--- src/rtl/teclado_pin_pkg.sv ---
// Shared definitions for the gate PIN keypad: key codes, FSM state encoding
// and the default idle timeout.
package teclado_pin_pkg;

  localparam logic [3:0] TECLA_BORRAR = 4'hA;
  localparam logic [3:0] TECLA_ENTER  = 4'hB;
  localparam int         TIMEOUT_DEF  = 50;

  typedef enum logic [1:0] {
    VACIO       = 2'd0,
    UN_DIGITO   = 2'd1,
    DOS_DIGITOS = 2'd2,
    ENVIO       = 2'd3
  } estado_t;

  function automatic logic es_digito(input logic [3:0] tecla);
    return (tecla <= 4'd9);
  endfunction

endpackage

--- src/rtl/teclado_pin_detector_flanco.sv ---
// Rising-edge pulse generator for the key-pressed level. A level that is
// already high while reset is asserted is locked out until it drops.
module detector_flanco (
  input  logic clk,
  input  logic rst,
  input  logic nivel,
  output logic pulso
);

  logic previo;
  logic bloqueo;

  always_ff @(posedge clk) begin
    if (rst) begin
      previo  <= 1'b0;
      bloqueo <= nivel;
    end else begin
      previo <= nivel;
      if (!nivel) bloqueo <= 1'b0;
    end
  end

  assign pulso = nivel & ~previo & ~bloqueo;

endmodule

--- src/rtl/teclado_pin.sv ---
// Two-digit BCD PIN entry keypad for a vehicle gate: collects digits,
// strobes the PIN on enter, flags short entries and drops stale input.
module teclado_pin
  import teclado_pin_pkg::*;
#(
  parameter int TIMEOUT = TIMEOUT_DEF
) (
  input  logic       Clk,
  input  logic       Reset,
  input  logic [3:0] Tecla,
  input  logic       TeclaValida,
  input  logic       Vehiculo,
  output logic [7:0] Pin,
  output logic       enterPin,
  output logic [1:0] Digitos,
  output logic       ErrorFormato
);

  localparam int CNT_W = $clog2(TIMEOUT + 1);
  localparam logic [CNT_W-1:0] CNT_FIN = CNT_W'(TIMEOUT - 1);

  estado_t          estado, estado_n;
  logic [7:0]       pin_q, pin_n;
  logic [1:0]       digitos_q, digitos_n;
  logic             enter_q, enter_n;
  logic             error_q, error_n;
  logic [CNT_W-1:0] cuenta, cuenta_n;
  logic             evento;

  detector_flanco u_flanco (
    .clk   (Clk),
    .rst   (Reset),
    .nivel (TeclaValida),
    .pulso (evento)
  );

  always_ff @(posedge Clk) begin
    if (Reset) begin
      estado    <= VACIO;
      pin_q     <= 8'h00;
      digitos_q <= 2'd0;
      enter_q   <= 1'b0;
      error_q   <= 1'b0;
      cuenta    <= '0;
    end else begin
      estado    <= estado_n;
      pin_q     <= pin_n;
      digitos_q <= digitos_n;
      enter_q   <= enter_n;
      error_q   <= error_n;
      cuenta    <= cuenta_n;
    end
  end

  always_comb begin
    estado_n  = estado;
    pin_n     = pin_q;
    digitos_n = digitos_q;
    enter_n   = 1'b0;
    error_n   = 1'b0;
    cuenta_n  = '0;

    // A missing vehicle overrides everything, including a same-cycle enter.
    if (!Vehiculo) begin
      estado_n  = VACIO;
      pin_n     = 8'h00;
      digitos_n = 2'd0;
    end else if (estado == ENVIO) begin
      // Pin is kept after sending; only the digit count is cleared.
      estado_n  = VACIO;
      digitos_n = 2'd0;
    end else if (evento) begin
      if (es_digito(Tecla)) begin
        case (estado)
          VACIO: begin
            estado_n  = UN_DIGITO;
            pin_n     = {Tecla, 4'h0};
            digitos_n = 2'd1;
          end
          UN_DIGITO: begin
            estado_n  = DOS_DIGITOS;
            pin_n     = {pin_q[7:4], Tecla};
            digitos_n = 2'd2;
          end
          default: ;
        endcase
      end else if (Tecla == TECLA_BORRAR) begin
        estado_n  = VACIO;
        pin_n     = 8'h00;
        digitos_n = 2'd0;
      end else if (Tecla == TECLA_ENTER) begin
        if (estado == DOS_DIGITOS) begin
          estado_n = ENVIO;
          enter_n  = 1'b1;
        end else begin
          estado_n  = VACIO;
          pin_n     = 8'h00;
          digitos_n = 2'd0;
          error_n   = 1'b1;
        end
      end
    end else if (estado == UN_DIGITO || estado == DOS_DIGITOS) begin
      if (cuenta == CNT_FIN) begin
        estado_n  = VACIO;
        pin_n     = 8'h00;
        digitos_n = 2'd0;
      end else begin
        cuenta_n = cuenta + 1'b1;
      end
    end
  end

  assign Pin          = pin_q;
  assign Digitos      = digitos_q;
  assign enterPin     = enter_q;
  assign ErrorFormato = error_q;

endmodule

--- config.mk ---
export PLATFORM = ihp-sg13g2
export DESIGN_NAME = teclado_pin
export DESIGN_NICKNAME = d
export VERILOG_FILES = /design/src/rtl/teclado_pin_pkg.sv /design/src/rtl/teclado_pin_detector_flanco.sv /design/src/rtl/teclado_pin.sv
export SDC_FILE = /design/constraint.sdc
export NUM_CORES = 1
export LEC_CHECK = 0
export BUFFER_PORTS_ARGS = -buffer_cell sg13g2_buf_2
export CAP_MARGIN = 0
export CORE_MARGIN = 18
export CORE_UTILIZATION = 45
export CTS_CLUSTER_DIAMETER = 60
export DETAILED_ROUTE_END_ITERATION = 7
export GPL_TIMING_DRIVEN = 0
export PLACE_DENSITY = 0.72
export SYNTH_ARGS = -nofsm -noshare
export SYNTH_HDL_FRONTEND = slang
export SYNTH_SLANG_ARGS = --single-unit
export TNS_END_PERCENT = 10
--- constraint.sdc ---
create_clock -name Clk -period 2.4 [get_ports Clk]
set_clock_uncertainty 0.2 [all_clocks]
set_input_delay 0.48 -clock Clk [delete_from_list [all_inputs] [get_ports Clk]]
set_output_delay 0.48 -clock Clk [all_outputs]
set_load 0.05 [all_outputs]
==> out/metrics.yaml, run 1 <==
critical_path:
  critPathBufInv: 3
  cp_common_cell: "o21ai_1"
  regToRegEndpoint: "Pin[2]$_SDFFE_PP0P_"
  crit_chain: "buf_2 -> nand2b_1 -> o21ai_1 -> o21ai_1 -> nor3_2 -> buf_8 -> buf_1 -> o21ai_1 -> a221oi_1"
  worstPathMaxFanout: 8
  rr_worst_depth: 8
  regToRegSetupSlack_ns: 0.75
  reg2reg_from: "cuenta[0]$_SDFF_PP0_"
  worst_setup_path_end_kind: "flip-flop"
  critPathRequiredTime_ns: 2.26
  cp_slowest_cell: "nor3_2"
  cp.arrival_ns: 1.61
  cp_slowest_stage_delay_ns: 0.20
  critPathLaunchType: "input pin"
  path_delay_family: "compound AO/OA/AOI/OAI gates"
  critical_path_class: "in -> reg"
detailed_routing:
  wl_metal3_microns: 1590
  routed_wl_microns: 3620
  routedWlPerCell_microns: 20.0
  dr_wl_metal4_microns: 157
  wl_metal2_microns: 1870
  num_vias: 1001
  drt-vias-per-instance: 5.53
  drt_pass1_iterations: 4
  drc: 0
  first_iter_violations: 61
  postRouteAntennaNets: 0
timing:
  slew_headroom: 0.873
  drv_fanout: 0
  hold_viol: 0
  setup_viol: 0
  period_share: 0.728
  max_freq_mhz: 572
  rsz0062_at_grt: "false"
  drv_slew: 0
  finalSetupTns_ns: 0
  worst_pin_slew_ns: 0.318
  fin_ws_ns: 0.652
  final.min_clock_period_ns: 1.75
global_route:
  grtUsageTotal: 0.0514
  gr-total-overflow: 0
  antenna_found_initial: 0
  grt_first_pass_wirelength_microns: 6180
  grt_max_degree: 9
  grt_pass1_vias: 1059
clock_tree:
  cts_resized: 0
  cts_tree: "done"
  root_buffer: "buf_2"
  numCtsBuffers: 5
  cts_hold_buf: 0
  cts.htree.levels: 2
  clkLatencyLatePin_ns: 0.20
  clk_pin_slew_worst_paths_ns: 0.07
  cts_sinks: 22
  cts_post_setup_buffers_inserted: 0
  cts_max_path_buffers: 2
logic_synthesis:
  yosys.area.top_type: "dfrbpq_1"
  synth_area_per_cell_sq_um: 16.3
  synth.distinct_cells: 31
  ys_ff_latch: 22
  syn-cell-area_sq_um: 2120
  synth_common_cells: "dfrbpq_1, o21ai_1, nor2_1"
  yosysTopAreaCellShare: 0.509
  synth_cells: 130
  yosysSeqAreaShare: 0.509
  synth_flop_cell: "dfrbpq_1"
  synth_most_common_cell: "dfrbpq_1"
  synth_warnings: 1
  synthTopCellsByArea: "dfrbpq_1, o21ai_1, nor2_1"
min_path:
  min_to: "cuenta[0]$_SDFF_PP0_"
  hold_class: "reg -> reg"
  hold_depth: 1
  hp-start: "cuenta[0]$_SDFF_PP0_"
final_layout:
  multi_input_area_sq_um: 943
  nNetsFinal: 189
  synthToLayoutAreaGrowth_pct: 19.4
  antenna_cells: 0
  final_core_util: 0.577
  num-fill-cells: 273
  drive_gt1_frac: 0.171
  seqCellArea_sq_um: 1080
floorplanning:
  fp.dieH_microns: 105
  die-area_sq_um: 10900
  boundaryPins: 20
  chipWidth_microns: 105
  num_rows: 17
  core_sq_um: 4380
  start_util: 0.483
  tap_cells: 0
status:
  status: "finished, final reports clean"
power:
  power_density_nw_per_um2: 260
  peakVddDrop_v: 0.00166
  total_power_w: 0.000656
  p_leak_nw: 120
placement:
  place_congestion: 0.474
  io_buffer_count: 19
  pre_cts_slack_ns: 0.428
  dp_hpwl_microns: 2910
run:
  maxCapViolations: 0
==> final cells by class <==
cell class | count | area share
clock buffer | 5 | 0.0179
buffer | 6 | 0.0244
multi-input combinational | 96 | 0.373
sequential | 22 | 0.426
timing repair buffer | 23 | 0.0797
inverter | 5 | 0.0108
clock inverter | 2 | 0.00431
tie | 22 | 0.0632
==> worst max path at each step <==
stage / start / to / cells after the start
6_report: TeclaValida / Digitos[1]$_SDFFE_PP0P_ / 9
5_1_grt: TeclaValida / Digitos[1]$_SDFFE_PP0P_ / 9
4_1_cts: TeclaValida / Digitos[1]$_SDFFE_PP0P_ / 9
3_5_place_dp: TeclaValida / Digitos[1]$_SDFFE_PP0P_ / 9
3_3_place_gp: TeclaValida / Digitos[1]$_SDFFE_PP0P_ / 8
2_1_floorplan: TeclaValida / Digitos[1]$_SDFFE_PP0P_ / 7
==> cell families (layout without fill, tap and decap cells) <==
| family | after synthesis | in the layout | share of synthesized area |
|---|---|---|---|
| compound gates | 27 | 27 | 0.122 |
| xor+xnor | 5 | 5 | 0.0343 |
| buf+inv | 11 | 41 | 0.0420 |
| flops | 22 | 22 | 0.509 |
| mux | 1 | 1 | 0.00857 |
| other cells | 1 | 22 | 0.00343 |
| simple gates | 63 | 63 | 0.280 |
==> per-layer routing <==
metal,track usage,vias to the layer above,share of wire
Metal3,0.0811,34,0.44
Metal5,0,-,0
Metal2,0.131,424,0.52
Metal4,0,0,0.043
Metal1,-,543,-
==> through the flow <==
stage | area, sq um | hold slack [ns] | instances
after floorplan | 2270 | 0.0656 | 151
after global placement | 2440 | 0.0773 | 170
after detailed placement | 2470 | 0.0803 | 174
after CTS | 2530 | 0.0994 | 181
after global routing | 2530 | 0.116 | 181
final | 2530 | 0.0953 | 181
==> power by group <==
part | switching, W | internal, W | total, W
clock | 0.0000746 | 0.0000441 | 0.000119
combinational | 0.0000249 | 0.0000167 | 0.0000416
sequential | 0.00000139 | 0.000495 | 0.000496
total | 0.000101 | 0.000555 | 0.000656
==> placed cells by master (no fill, tap or decap), drive strengths merged, types with 3 or more instances in the layout <==
cell type | synthesis | routed
nand2 | 9 | 9
o21ai | 14 | 14
nor2 | 15 | 15
tiehi | 1 | 22
a22oi | 3 | 3
dfrbpq | 22 | 22
a21oi | 8 | 8
nand3 | 3 | 3
inv | 5 | 7
nand4 | 5 | 5
nor2b | 8 | 8
buf | 6 | 34
xor2 | 3 | 3
nand3b | 4 | 4
nand2b | 6 | 6
nor3 | 6 | 6
==> state kept, by name, summed over array words and instances (netlist names) <==
name and flops:
u_flanco.previo 1, Digitos 2, cuenta 6, enterPin 1
ErrorFormato 1, estado 2, u_flanco.bloqueo 1, Pin 8
No activity file was read; power rests on OpenSTA's default activity.
==> inputs of run 2 (changes only) <==
ABC_AREA = 1   (was default)
PLACE_DENSITY = 0.75   (was 0.72)
clock period = 1.4 ns   (was 2.4 ns; I/O delays follow)
==> run 2 against run 1 <==
Wire length down 2.3%. Worst hold slack got worse by 0.020 ns. Worst setup slack got worse by 0.58 ns. First-iteration DRC count rose by 4.9%. Sequential share of layout area barely moved. Critical path depth grew 1. Sequential power is 74% higher. Cell count rose by 6.6%. Register-to-register slack got worse by 0.67 ns. Largest power group unchanged.
==> out/metrics.yaml, run 2 <==
power:
  total_power_w: 0.00116  # was 0.000656 W
  power_density_nw_per_um2: 457  # was 260 nW/um^2
  peakVddDrop_v: 0.00329  # was 0.00166 V
  pwr-share-clk: 0.177  # was 0.181
  p_leak_nw: 118  # was 120 nW
  switching_power_w: 0.000195  # was 0.000101 W
  sequentialPowerShare: 0.744  # was 0.756
  power_switching_share: 0.168  # was 0.154
  comb_power_share: 0.079  # was 0.063
  p_int_w: 0.000965  # was 0.000555 W
clock_tree:
  clk_pin_slew_worst_paths_ns: 0.06  # was 0.07 ns
  cts_tree: "done"  # unchanged
  clkLatencyLatePin_ns: 0.20  # about the same
  numCtsBuffers: 5  # unchanged
  cts.htree.levels: 2  # unchanged
  cts_sinks: 22  # unchanged
  cts_max_path_buffers: 2  # unchanged
  root_buffer: "buf_2"  # unchanged
detailed_routing:
  drc: 0  # unchanged
  routed_wl_microns: 3540  # was 3620 microns
  first_iter_violations: 64  # was 61
  num_vias: 1003  # was 1,001
  postRouteAntennaNets: 0  # unchanged
  routedWlPerCell_microns: 18.3  # was 20.0 microns
  drt_pass1_iterations: 4  # unchanged
  drt-vias-per-instance: 5.20  # was 5.53
  dr_wl_metal4_microns: 126  # was 157 microns
  wl_metal2_microns: 1850  # was 1870 microns
  wl_metal3_microns: 1560  # was 1590 microns
logic_synthesis:
  syn-cell-area_sq_um: 2050  # was 2120 sq um
  ys_ff_latch: 22  # unchanged
  synth_common_cells: "nand2_1, inv_1, dfrbpq_1"  # was dfrbpq_1, o21ai_1, nor2_1
  synth_warnings: 1  # unchanged
  synth_flop_cell: "dfrbpq_1"  # unchanged
  yosysSeqAreaShare: 0.526  # was 0.509
  yosysTopAreaCellShare: 0.526  # was 0.509
  synth_area_per_cell_sq_um: 14.6  # was 16.3 sq um
  synth_most_common_cell: "nand2_1"  # was dfrbpq_1
  synth_cells: 140  # was 130
  synth.distinct_cells: 21  # was 31
  synthTopCellsByArea: "dfrbpq_1, nand2_1, inv_1"  # was dfrbpq_1, o21ai_1, nor2_1
  yosys.area.top_type: "dfrbpq_1"  # unchanged
placement:
  place_congestion: 0.495  # was 0.474
  dp_hpwl_microns: 2740  # was 2910 microns
  dp.cells: 180  # was 174
  io_buffer_count: 19  # unchanged
  dpl-instance-area_sq_um: 2370  # was 2470 sq um
min_path:
  hold_class: "in -> reg"  # was reg -> reg
final_layout:
  synthToLayoutAreaGrowth_pct: 23.7  # was 19.4%
  final_area_sq_um: 2530  # about the same
  final_cells: 193  # was 181
  antenna_cells: 0  # unchanged
  nNetsFinal: 201  # was 189
  largest_reg_flops: 8  # unchanged
  drive_gt1_frac: 0.238  # was 0.171
  mostFrequentLayoutCells: "nand2_1, inv_1, buf_2"  # was buf_2, dfrbpq_1, tiehi
  final_common_cell: "nand2_1"  # was buf_2
timing:
  final.min_clock_period_ns: 1.32
  hold_viol: 0  # unchanged
  setup_viol: 0  # unchanged
  slew_headroom: 0.897  # was 0.873
  max_freq_mhz: 755
  timing.hold.ws_ns: 0.0757  # was 0.0953 ns
  drv_slew: 0  # unchanged
  drv_fanout: 0  # unchanged
  period_share: 0.946
  worst_pin_slew_ns: 0.258  # was 0.318 ns
global_route:
  grt_first_pass_wirelength_microns: 6010  # was 6180 microns
  grt_pass1_vias: 1064  # was 1,059
  gr-total-overflow: 0  # unchanged
  grtUsageTotal: 0.0510  # was 0.0514
  grt_max_degree: 7  # was 9
  antenna_found_initial: 0  # unchanged
floorplanning:
  tap_cells: 0  # unchanged
  fp.dieH_microns: 103  # was 105 microns
  die-area_sq_um: 10700  # was 10,900 sq um
  num_rows: 17  # unchanged
  core_sq_um: 4320  # was 4380 sq um
  start_util: 0.474  # was 0.483
  chipWidth_microns: 103  # was 105 microns
  boundaryPins: 20  # unchanged
critical_path:
  regToRegSetupSlack_ns: 0.08  # was 0.75 ns
  critPathRequiredTime_ns: 1.27  # was 2.26 ns
  critical_path_class: "reg -> reg"  # was in -> reg
  cp_slowest_cell: "dfrbpq_1"  # was nor3_2
  cp.arrival_ns: 1.20  # was 1.61 ns
  crit_chain: "inv_4 -> nand3b_1 -> buf_4 -> nor2_2 -> nand3_1 -> nor2b_2 -> buf_1 -> nand2_1 -> nand2_2 -> a21oi_1"  # was buf_2 -> nand2b_1 -> o21ai_1 -> o21ai_1 -> nor3_2 -> buf_8 -> buf_1 -> o21ai_1 -> a221oi_1
  critPathLaunchType: "flip-flop"  # was input pin
  cp_slowest_stage_delay_ns: 0.22  # was 0.20 ns
  worst_setup_path_end_kind: "flip-flop"  # unchanged
  worstPathMaxFanout: 4  # was 8
status:
  status: "finished, final reports clean"  # unchanged
run:
  maxCapViolations: 0  # unchanged
## run 2: final timing paths
path	start	end	depth (start not counted)
min	Reset	u_flanco.bloqueo$_SDFFCE_PN0P_	3
max reg2reg	u_flanco.bloqueo$_SDFFCE_PN0P_	estado[0]$_SDFFE_PP0P_	10
min reg2reg	Digitos[0]$_SDFFE_PP0P_	Digitos[0]$_SDFFE_PP0P_	2
max	u_flanco.bloqueo$_SDFFCE_PN0P_	estado[0]$_SDFFE_PP0P_	10
## run 2: final cells by class
class	instances	area [sq um]
inverter	24	136
fill	252	1780
tie	22	160
timing repair buffer	25	234
clock inverter	2	10.9
sequential	22	1080
clock buffer	5	45.4
multi-input combinational	93	867
## run 2: kinds of logic after synthesis
family,share of synthesized area
xor gates and xnor gates,0.00709
buffers and inverters,0.0664
and+or+nand+nor,0.332
other,0.00354
AOI/OAI and AO/OA,0.0647
DFF,0.526
## run 2: power groups by stage
stage | Clock (W) | Combinational [W] | Sequential (W)
floorplan | 0 | 0.0000493 | 0.000885
global placement | 0 | 0.0000799 | 0.000877
CTS | 0.000217 | 0.0000844 | 0.000861
global route | 0.000250 | 0.000103 | 0.000859
detailed placement | 0 | 0.0000824 | 0.000877
finish | 0.000206 | 0.0000917 | 0.000862
## run 2: routing by layer
layer	vias to the layer above	part of all wire	GRT usage
Metal4	0	0.036	0
Metal3	22	0.44	0.0818
Metal1	546	-	-
Metal2	435	0.52	0.128
Metal5	-	0	0
## run 2: repair_timing
| action | 4_1_cts | 5_1_grt |
|---|---|---|
| cloned | 0 | 0 |
| resized for setup | 1 | 9 |
| hold buffers | 1 | 0 |
| setup endpoints to repair | 12 | 12 |
| setup buffers | 1 | 4 |
| pin swaps | 1 | 2 |
| hold endpoints to repair | 1 | 0 |
## run 2: critical path: cells and delay by family (launching register included)
| kind | cells | cell delay [ns] |
|---|---|---|
| buf+inv | 3 | 0.21 |
| flops | 1 | 0.22 |
| compound gates | 1 | 0.06 |
| simple gates | 6 | 0.50 |
## run 2: stage by stage
stage | TNS (ns) | utilization | worst slack (ns)
finish | 0 | 0.587 | 0.0756
global route | -0.0975 | 0.587 | -0.0290
CTS | 0 | 0.568 | 0.000690
detailed placement | -1.48 | 0.550 | -0.133
global placement | -0.766 | 0.550 | -0.0788
floorplan | 0 | - | 0.114
